[config.mk]
export PLATFORM = asap7
export DESIGN_NAME = serial_subtractor
export DESIGN_NICKNAME = d
export VERILOG_FILES = /design/src/rtl/serial_subtractor_pkg.sv /design/src/rtl/full_sub_cell.sv /design/src/rtl/serial_subtractor.sv
export SDC_FILE = /design/constraint.sdc
export NUM_CORES = 1
export LEC_CHECK = 0
export BUFFER_PORTS_ARGS = -buffer_cell BUFx4_ASAP7_75t_R
export CAP_MARGIN = 20
export CORE_UTILIZATION = 30
export CORNER = BC
export CTS_CLUSTER_SIZE = 10
export DETAILED_ROUTE_END_ITERATION = 8
export GPL_ROUTABILITY_DRIVEN = 0
export PLACE_DENSITY = 0.57
export SLEW_MARGIN = 20
export SYNTH_ARGS = -nofsm -noshare
export SYNTH_HDL_FRONTEND = slang
export SYNTH_SLANG_ARGS = --single-unit
export TNS_END_PERCENT = 50
[constraint.sdc]
# times in ps, capacitances in fF
create_clock -name clk -period 195 [get_ports clk]
set_clock_uncertainty 10 [all_clocks]
set_input_delay 29.25 -clock clk [delete_from_list [all_inputs] [get_ports clk]]
set_output_delay 29.25 -clock clk [all_outputs]
set_load 1 [all_outputs]
[src/rtl/serial_subtractor_pkg.sv]
// Shared definitions for the bit-serial subtractor: FSM states and default width.
package serial_subtractor_pkg;

    localparam int DEFAULT_SIZE = 8;

    typedef enum logic [1:0] {
        IDLE = 2'd0,
        BUSY = 2'd1,
        DONE = 2'd2
    } state_e;

endpackage

[src/rtl/full_sub_cell.sv]
// One-bit full subtractor: d = a - b - bin, bout set when the bit borrows.
module full_sub_cell (
    input  logic a_i,
    input  logic b_i,
    input  logic bin_i,
    output logic d_o,
    output logic bout_o
);

    assign d_o    = a_i ^ b_i ^ bin_i;
    assign bout_o = (~a_i & b_i) | (~(a_i ^ b_i) & bin_i);

endmodule

[src/rtl/serial_subtractor.sv]
// Bit-serial a - b - bin, LSB first, one operand pair per valid/ready transaction.
// Handshake: a transfer occurs on a rising edge where valid && ready are both high.
module serial_subtractor
    import serial_subtractor_pkg::*;
#(
    parameter int SIZE = DEFAULT_SIZE
) (
    input  logic            clk,
    input  logic            rst_n,
    input  logic            in_valid,
    output logic            in_ready,
    input  logic [SIZE-1:0] a,
    input  logic [SIZE-1:0] b,
    input  logic            bin,
    output logic            out_valid,
    input  logic            out_ready,
    output logic [SIZE-1:0] diff,
    output logic            bout,
    output logic            ovf,
    output logic [1:0]      dbg_state_o
);

    localparam int CNT_W = $clog2(SIZE);
    localparam logic [CNT_W-1:0] CNT_LAST = CNT_W'(SIZE - 1);

    state_e            state_q;
    logic [SIZE-1:0]   a_q;
    logic [SIZE-1:0]   b_q;
    logic [SIZE-1:0]   res_q;
    logic [SIZE-1:0]   res_d;
    logic              br_q;
    logic [CNT_W-1:0]  cnt_q;
    logic [SIZE-1:0]   diff_q;
    logic              bout_q;
    logic              ovf_q;
    logic              in_ready_q;
    logic              out_valid_q;
    logic              cell_d;
    logic              cell_bout;

    full_sub_cell u_cell (
        .a_i    (a_q[0]),
        .b_i    (b_q[0]),
        .bin_i  (br_q),
        .d_o    (cell_d),
        .bout_o (cell_bout)
    );

    // Result bits arrive LSB first, so they enter at the MSB and shift down.
    assign res_d = {cell_d, res_q[SIZE-1:1]};

    always_ff @(posedge clk or negedge rst_n) begin
        if (!rst_n) begin
            state_q     <= IDLE;
            a_q         <= '0;
            b_q         <= '0;
            res_q       <= '0;
            br_q        <= 1'b0;
            cnt_q       <= '0;
            diff_q      <= '0;
            bout_q      <= 1'b0;
            ovf_q       <= 1'b0;
            in_ready_q  <= 1'b1;
            out_valid_q <= 1'b0;
        end else begin
            case (state_q)
                IDLE: begin
                    if (in_valid && in_ready_q) begin
                        a_q        <= a;
                        b_q        <= b;
                        br_q       <= bin;
                        cnt_q      <= '0;
                        in_ready_q <= 1'b0;
                        state_q    <= BUSY;
                    end
                end
                BUSY: begin
                    a_q   <= a_q >> 1;
                    b_q   <= b_q >> 1;
                    res_q <= res_d;
                    br_q  <= cell_bout;
                    cnt_q <= cnt_q + CNT_W'(1);
                    if (cnt_q == CNT_LAST) begin
                        // br_q is the borrow into the MSB on this final bit.
                        diff_q      <= res_d;
                        bout_q      <= cell_bout;
                        ovf_q       <= br_q ^ cell_bout;
                        out_valid_q <= 1'b1;
                        state_q     <= DONE;
                    end
                end
                DONE: begin
                    if (out_ready) begin
                        out_valid_q <= 1'b0;
                        in_ready_q  <= 1'b1;
                        state_q     <= IDLE;
                    end
                end
                default: begin
                    out_valid_q <= 1'b0;
                    in_ready_q  <= 1'b1;
                    state_q     <= IDLE;
                end
            endcase
        end
    end

    assign in_ready    = in_ready_q;
    assign out_valid   = out_valid_q;
    assign diff        = diff_q;
    assign bout        = bout_q;
    assign ovf         = ovf_q;
    assign dbg_state_o = state_q;

endmodule

==> results of run 1 <==
-- power groups by stage --
stage	registers (uW)	clock network, uW	logic (uW)
floorplan	638	0	758
finish	624	215	937
global route	634	229	987
CTS	625	219	951
global placement	635	0	943
detailed placement	637	0	945
-- routing by layer --
metal,up-vias,global-route usage [%]
M7,-,0
M6,0,0
M5,0,1.37
M4,22,2.17
M3,83,9.64
M2,1190,10.5
M1,819,-
-- flip-flops by register name, indices dropped and copies added (netlist names) --
signal and cells:
diff 8, b_q 8, res_q 7, br_q 1, cnt_q 3, a_q 8, ovf 1, out_valid 1
in_ready 1, dbg_state_o 2, bout 1
-- cell families (layout without fill, tap and decap cells) --
family,count (synthesis),in the layout,synth area share [%]
buffers and inverters,49,92,9.32
flip-flops,41,41,51.5
other,1,41,0.145
AO/OA/AOI/OAI,75,75,24.5
XOR/XNOR,1,1,0.531
adder cells (fa/ha/maj),1,1,0.676
AND/OR/NAND/NOR,44,44,13.3
-- area by class of cell --
type / instances / area, um^2 / area share, %
Multi-Input combinational cell: 121 / 11.8 / 30.7
Sequential cell: 41 / 15.5 / 40.5
Tie cell: 41 / 1.79 / 4.67
Clock buffer: 8 / 0.904 / 2.36
Tap cell: 72 / 2.10 / 5.47
Inverter: 36 / 1.62 / 4.22
Timing Repair Buffer: 48 / 4.64 / 12.1
-- critical path, delay by kind of cell (launching register included) --
kind	cells	cell delay, ps
DFF	1	54
buffers and inverters	1	18
and+or+nand+nor	1	31
AOI/OAI and AO/OA	2	57
-- worst paths after layout --
check,end,slack [ps],cells past startpoint
setup / recovery,a_q[7],7,4
hold / removal,diff[0],-0.8,2
setup reg to reg,a_q[7],7,4
hold reg to reg,res_q[1],32,1
max in group asynchronous,in_ready,139,2
min in group clk,b_q[7],6,3
-- cell usage in the layout (no fill, tap or decap), drive strengths merged --
| master | netlist | layout |
|---|---|---|
| FA | 1 | 1 |
| OAI22 | 1 | 1 |
| BUF | 13 | 56 |
| AND2 | 1 | 1 |
| NAND2 | 12 | 12 |
| OAI21 | 1 | 1 |
| NOR2 | 2 | 2 |
| AO21 | 36 | 36 |
| AO32 | 1 | 1 |
| AND4 | 1 | 1 |
| AOI21 | 6 | 6 |
| INV | 36 | 36 |
| OR3 | 3 | 3 |
| AO22 | 3 | 3 |
| TIEHI | 1 | 41 |
| OA211 | 1 | 1 |
| OR4 | 2 | 2 |
| AND3 | 22 | 22 |
| DFFASRHQN | 41 | 41 |
| OR2 | 1 | 1 |
| OA21 | 26 | 26 |
| XOR2 | 1 | 1 |
-- stage by stage --
stage          TNS (ps)  hold slack, ps  power [uW]
2_1_floorplan         0           -6.54        1400
6_report              0          -0.821        1780
3_5_place_dp          0            31.6        1580
3_3_place_gp          0            31.0        1580
5_1_grt          -0.543           0.609        1850
4_1_cts               0            1.73        1800
-- timing repair --
item / CTS / global route
setup endpoints to repair: 0 / 1
hold endpoints to repair: 43 / 0
hold buffers: 4 / 0
==> qor.yml, run 1 <==
status: "finished with violations"
violations: "negative hold slack"
port_buffers: 34
post-cts-setup-buffer-count: 0
num_antenna_cells: 0
synthesis.area_um2: 30.2
seq_power_share_pct: 35.1
fp-row-count: 36
place_ws_ps: 14.1
cp-end-kind: "register"
first_iter_violations: 35
seq_area_frac_synth_pct: 51.5
final-hold-violation-count: 2
synth_seq_cells: 41
drc: 0
m3_length_um: 265
synth_cell_type_count: 29
synth.avg_cell_area_um2: 0.142
dr_wl_m4_um: 45
cp.required_ps: 212
area_growth_pct: 27.1
insertion_delay_ps: 39
cts_resized: 0
wire_per_inst_um: 1.52
clkPwrFrac_pct: 12.1
power_frac_comb_pct: 52.8
cp_cell_sequence: "INVx3, AO21x1, NAND2x2, AO22x1"
path_class: "register to register"
rsz0062_at_grt: "true"
slew_headroom_pct: 73.7
m2_length_um: 227
synth_top_area_share_pct: 51.5
grt_usage_pct: 4.84
yosysMostFrequentCell: "DFFASRHQNx1"
design_area_um2: 38.4
hold_ws_ps: -0.821
post_dp_cell_area_um2: 37.3
dp.cells: 356
drive_gt1_share_pct: 30.8
setup_slack_ps: 6.96
drt_first_pass_iters: 2
worstPathArrival_ps: 205
finalNonFillerCells: 367
slew_viol_final: 0
swShare_pct: 34.3
die_h_um: 12.0
finalCritPeriodShare_pct: 96.4
synthTopCellsByArea: "DFFASRHQNx1 51%, AO21x1 10%, OA21x2 8.8%"
yosysTopAreaCell: "DFFASRHQNx1"
post-route-min-period_ps: 188
overflow: 0
clock-sinks: 41
fmax_mhz: 5320
r2r-start: "dbg_state_o[0]"
startpoint: "dbg_state_o[0]"
critPathMaxStageDelay_ps: 54
drv_cap: 0
nets: 316
dp_hpwl_um: 383
initial_utilization_pct: 31.1
wl_um: 557
crit_slowest_cell: "DFFASRHQNx1"
synthTopCellsByCount: "41 x DFFASRHQNx1, 36 x AO21x1, 34 x INVx1"
worstSetupStartpointType: "register"
tritoncts: "built"
syn_inst: 212
viasPerCell: 5.76
vias: 2114
h-tree-depth: 2
worst_pin_slew_ps: 84.1
core_area_um2: 97.1
drtAntennaViolNets: 0
clock-root-buffer: "BUFx2"
p_switching_uw: 610
grt_max_degree: 42
grt_pass1_wl_um: 926
grt_pass1_vias: 2036
cts_buffer_depth: 2
clk_pin_slew_worst_paths_ps: 28
leakagePower_uw: 0.0179
synthFlopType: "DFFASRHQNx1"
peakVddDrop_uv: 10300
boundaryPins: 35
yosysWarningCount: 1
die-area_um2: 145
p_per_area_mw_per_mm2: 46300
setup_viol: 0
worstPathMaxFanout: 19
cts_made_buffers: 5
synthArstFlopShare_pct: 100
internal-power_uw: 1170
fillers: 522
min_path_type: "primary input to asynchronous set/reset pin"
final_core_utilization_pct: 39.5
top_layer: "M5"
die_x_um: 12.0
Note: power is estimated with default switching activity, not from simulation.
==> inputs of run 2 (changes only) <==
- BUFFER_PORTS_ARGS: -buffer_cell BUFx4_ASAP7_75t_R -> -buffer_cell BUFx3_ASAP7_75t_R
- REMOVE_ABC_BUFFERS: default -> 1
- SLEW_MARGIN: 20 -> default
==> qor.yml, run 2 (same netlist as run 1, synthesis figures left out) <==
r2r_slack_ps: 8  # about the same
grt_pass1_vias: 1999  # -1.8%
first_iter_violations: 68  # +94%
clock-root-buffer: "BUFx2"
leakagePower_uw: 0.0181  # +1.1%
die_x_um: 12.0  # unchanged
clk_pin_slew_worst_paths_ps: 28  # about the same
grt_usage_pct: 4.99  # +0.15 points
ff2ff_path_depth: 3  # -1
setup_viol: 0  # unchanged
hold_ws_ps: 2.17  # +2.99 ps
finalSetupTns_ps: 0  # unchanged
cts_buffer_depth: 2  # unchanged
most-common-layout-cells: "43 x BUFx3, 41 x DFFASRHQNx1, 41 x TIEHIx1"
worst_pin_slew_ps: 102  # +18.2 ps
overflow: 0  # unchanged
drive_gt1_share_pct: 32.2  # +1.4 points
cp_num_buf_inv: 2  # +1
p_per_area_mw_per_mm2: 45000  # -2.7%
cp.required_ps: 156  # -56 ps
m3_length_um: 278  # +4.9%
drc: 0  # unchanged
post-cts-setup-buffer-count: 0  # unchanged
r2r_end: "b_q[7]"
wl_um: 566  # +1.6%
nets: 323  # +2.2%
drtAntennaViolNets: 0  # unchanged
worstPathArrival_ps: 148  # -56 ps
design_area_um2: 38.4  # about the same
port_buffers: 34  # unchanged
insertion_delay_ps: 40  # about the same
tritoncts: "built"
die-area_um2: 145  # unchanged
status: "finished clean"
vias: 2099  # -0.71%
worstPathMaxFanout: 7  # -12
final_common_cell: "BUFx3"
grt_max_degree: 29  # -31%
h-tree-depth: 2  # unchanged
min_path_type: "primary input to asynchronous set/reset pin"
fmax_mhz: 5330  # +0.18%
finalNonFillerCells: 373  # +1.6%
grt_pass1_wl_um: 943  # +1.8%
initial_utilization_pct: 31.1  # unchanged
m2_length_um: 232  # +2.2%
fp-row-count: 36  # unchanged
post_dp_cell_area_um2: 37.0  # -0.63%
finalCritPeriodShare_pct: 96.3  # -0.18 points
num_antenna_cells: 0  # unchanged
total_power_uw: 1730  # -2.8%
clock-sinks: 41  # unchanged
cp-end-kind: "output pin"
area_growth_pct: 27.1  # about the same
wire_per_inst_um: 1.52  # about the same
slew_viol_final: 0  # unchanged
r2r-start: "dbg_state_o[1]"
cp_cell_sequence: "INVx2, BUFx3"
core_area_um2: 97.1  # unchanged
dr_wl_m4_um: 43  # -4.4%
rsz0062_at_grt: "false"
crit_slowest_cell: "DFFASRHQNx1"
cp_top_family: "flip-flops"
viasPerCell: 5.63  # -2.3%
peakVddDrop_uv: 10300  # +0.21%
dp_hpwl_um: 398  # +3.7%
final-hold-violation-count: 0  # -2
post-route-min-period_ps: 188  # -0.347 ps
drv_cap: 0  # unchanged
drt_first_pass_iters: 3  # +1
path_class: "register to output pin"
critPathMaxStageDelay_ps: 67  # +13 ps
dp.cells: 357  # +0.28%
boundaryPins: 35  # unchanged
cts_made_buffers: 5  # unchanged
slew_headroom_pct: 68.0  # -5.7 points
worstSetupStartpointType: "register"
die_h_um: 12.0  # unchanged
==> run 2: final cells by class <==
cell class / instances / area (um^2)
clock buffers: 6 / 0.598
clock inverters: 1 / 0.0729
fillers: 505 / 58.7
inverters: 36 / 1.62
multi-input cells: 121 / 11.8
flip-flops and latches: 41 / 15.5
well taps: 72 / 2.10
tie cells: 41 / 1.79
repair buffers: 55 / 4.86
==> run 2: metrics by stage <==
step	util (%)	setup WS, ps
2_1_floorplan	-	-93.8
3_3_place_gp	38.1	16.4
3_5_place_dp	38.1	13.3
4_1_cts	39.5	5.24
5_1_grt	39.5	0.758
6_report	39.5	7.30
==> run 2: power by group <==
| group | switching, uW | internal (uW) |
|---|---|---|
| Clock | 104 | 72.5 |
| Combinational | 420 | 499 |
| Sequential | 85.1 | 546 |
| Total | 609 | 1120 |
==> run 2: how the worst max path moves through the flow <==
stage | start | endpoint | slack [ps] | cells after the start
after CTS | dbg_state_o[1] | dbg_state_o[1] | 5 | 2
after detailed placement | dbg_state_o[0] | a_q[0] | 13 | 6
final | dbg_state_o[1] | dbg_state_o[1] | 7 | 2
after floorplan | dbg_state_o[1] | a_q[0] | -94 | 3
after global placement | dbg_state_o[1] | a_q[7] | 16 | 3
after global routing | dbg_state_o[1] | dbg_state_o[1] | 0.8 | 2
==> run 2: worst min-delay path: stages <==
cell and delay, ps:
BUFx2 10, BUFx2 11, BUFx2 12, BUFx3 14
==> run 2: timing repair <==
| action | 4_1_cts | 5_1_grt |
|---|---|---|
| hold endpoints to repair | 32 | 0 |
| gates resized for setup | 0 | 0 |
| hold buffers | 9 | 0 |
==> run 2: routing by layer <==
| layer | up-vias | GRT usage [%] | part of all wire (%) |
|---|---|---|---|
| M1 | 832 | - | - |
| M2 | 1182 | 11.0 | 41 |
| M3 | 69 | 9.93 | 49 |
| M4 | 16 | 2.20 | 7.6 |
| M5 | 0 | 1.21 | 2.1 |
| M6 | 0 | 0 | 0 |
| M7 | - | 0 | 0 |
==> inputs of run 3 (changes only) <==
- CORE_UTILIZATION: 30 -> 35
- PLACE_DENSITY: 0.57 -> 0.63
==> qor.yml, run 3 (same netlist as run 1, synthesis figures left out) <==
port_buffers: 34  # unchanged
boundaryPins: 35  # unchanged
cts_buffer_depth: 2  # unchanged
critPathMaxStageDelay_ps: 57  # -10 ps
die_h_um: 11.3  # -6.2%
worstPathMaxFanout: 26  # +19
cp_cell_sequence: "INVx3, BUFx6f, NAND2x1, BUFx3, AO21x1, OA21x2"
wl_um: 551  # -2.7%
die_x_um: 11.3  # -6.2%
dr_wl_m4_um: 57  # +33%
total_power_uw: 1720  # -0.11%
drv_cap: 0  # unchanged
clk_pin_slew_worst_paths_ps: 28  # about the same
drtAntennaViolNets: 0  # unchanged
post-cts-setup-buffer-count: 0  # unchanged
h-tree-depth: 2  # unchanged
core_area_um2: 84.8  # -13%
grt_pass1_vias: 2042  # +2.2%
dp_hpwl_um: 386  # -3.0%
leakagePower_uw: 0.0179  # -0.81%
status: "finished clean"
path_class: "register to register"
fmax_mhz: 5330  # about the same
initial_utilization_pct: 35.6  # +4.5 points
worstPathArrival_ps: 204  # +56 ps
insertion_delay_ps: 39  # about the same
final-hold-violation-count: 0  # unchanged
cp.required_ps: 211  # +55 ps
vias: 2087  # -0.57%
drive_gt1_share_pct: 32.0  # -0.23 points
clock-root-buffer: "BUFx2"
design_area_um2: 38.2  # -0.53%
setup_viol: 0  # unchanged
rsz0062_at_grt: "false"
tritoncts: "built"
cts_made_buffers: 5  # unchanged
worst_pin_slew_ps: 84.7  # -17.6 ps
final_common_cell: "BUFx3"
most-common-layout-cells: "42 x BUFx3, 41 x DFFASRHQNx1, 41 x TIEHIx1"
finalCritPeriodShare_pct: 96.3  # about the same
grt_pass1_wl_um: 919  # -2.5%
grt_usage_pct: 5.71  # +0.73 points
nets: 322  # -0.31%
fp-row-count: 34  # -5.6%
die-area_um2: 127  # -12%
grt_max_degree: 36  # +24%
clock-sinks: 41  # unchanged
drc: 0  # unchanged
wire_per_inst_um: 1.50  # -1.3%
cp-end-kind: "register"
crit_slowest_cell: "DFFASRHQNx1"
slew_headroom_pct: 73.5  # +5.5 points
num_antenna_cells: 0  # unchanged
overflow: 0  # unchanged
cp_top_family: "flip-flops"
area_growth_pct: 26.4
first_iter_violations: 63  # -7.4%
cp_num_buf_inv: 3  # +1
worstSetupStartpointType: "register"
final_core_utilization_pct: 45.0  # +5.5 points
peakVddDrop_uv: 8440  # -18%
slew_viol_final: 0  # unchanged
post-route-min-period_ps: 188  # +0.0900 ps
p_per_area_mw_per_mm2: 45200  # +0.42%
post_dp_cell_area_um2: 36.8  # -0.55%
m2_length_um: 212  # -8.6%
min_path_type: "primary input to register"
viasPerCell: 5.67  # +0.78%
drt_first_pass_iters: 2  # -1
m3_length_um: 268  # -3.6%
run 3: changes by cell type in the layout (fill, tap and decap cells not counted), sizes merged:
cell,before,now
BUF,61,60
run 3: final timing paths:
path                                startpoint             end  slack (ps)  depth (start not counted)
worst max-delay path            dbg_state_o[0]          b_q[6]           7                          6
worst min-delay path                 out_ready  dbg_state_o[1]           3                          4
worst max register to register  dbg_state_o[0]          b_q[6]           7                          6
worst min register to register        res_q[1]        res_q[1]          32                          1
max in group asynchronous                rst_n          b_q[6]         109                          5
min in group asynchronous                rst_n          a_q[6]           6                          4
run 3: cell type report:
cell class | count | area, um^2
multi-input combinational | 121 | 11.8
tap | 68 | 1.98
tie | 41 | 1.79
clock buffer | 6 | 0.598
timing repair buffer | 54 | 4.77
sequential | 41 | 15.5
inverter | 36 | 1.62
fill | 432 | 46.6
clock inverter | 1 | 0.0729
run 3: worst register-to-register path, stage delays in order (launching register included):
cell         delay (ps)
DFFASRHQNx1          57
INVx3                 9
BUFx6f               21
NAND2x1              16
BUFx3                24
AO21x1               21
OA21x2               15
run 3: per-layer routing:
layer  global-route usage [%]  part of all wire, %  vias up
M4                       2.52                   10       15
M1                          -                    -      830
M6                          0                    0        0
M7                          0                    0        -
M3                       11.4                   49       90
M2                       12.6                   38     1152
M5                       1.41                  2.2        0
run 3: where the power goes:
group | switching (uW) | total (uW) | leakage, uW | internal, uW
sequential | 85.7 | 631 | 0.00488 | 545
combinational | 420 | 917 | 0.0125 | 498
clock | 103 | 176 | 0.000495 | 72.4
total | 609 | 1720 | 0.0179 | 1120
run 3: metrics by stage:
step / setup slack [ps] / instances / TNS [ps] / hold WS (ps)
floorplan: -93.8 / 239 / -2580 / -6.54
global placement: 18.0 / 352 / 0 / 29.3
detailed placement: 15.6 / 352 / 0 / 30.1
CTS: 6.71 / 368 / 0 / 1.72
global route: 0.316 / 368 / 0 / 0.712
finish: 7.21 / 368 / 0 / 2.99
run 3: timing repair:
item / in CTS / in global routing
hold buffers: 9 / 0
resized for setup: 0 / 0
endpoints found under the hold margin: 34 / 0
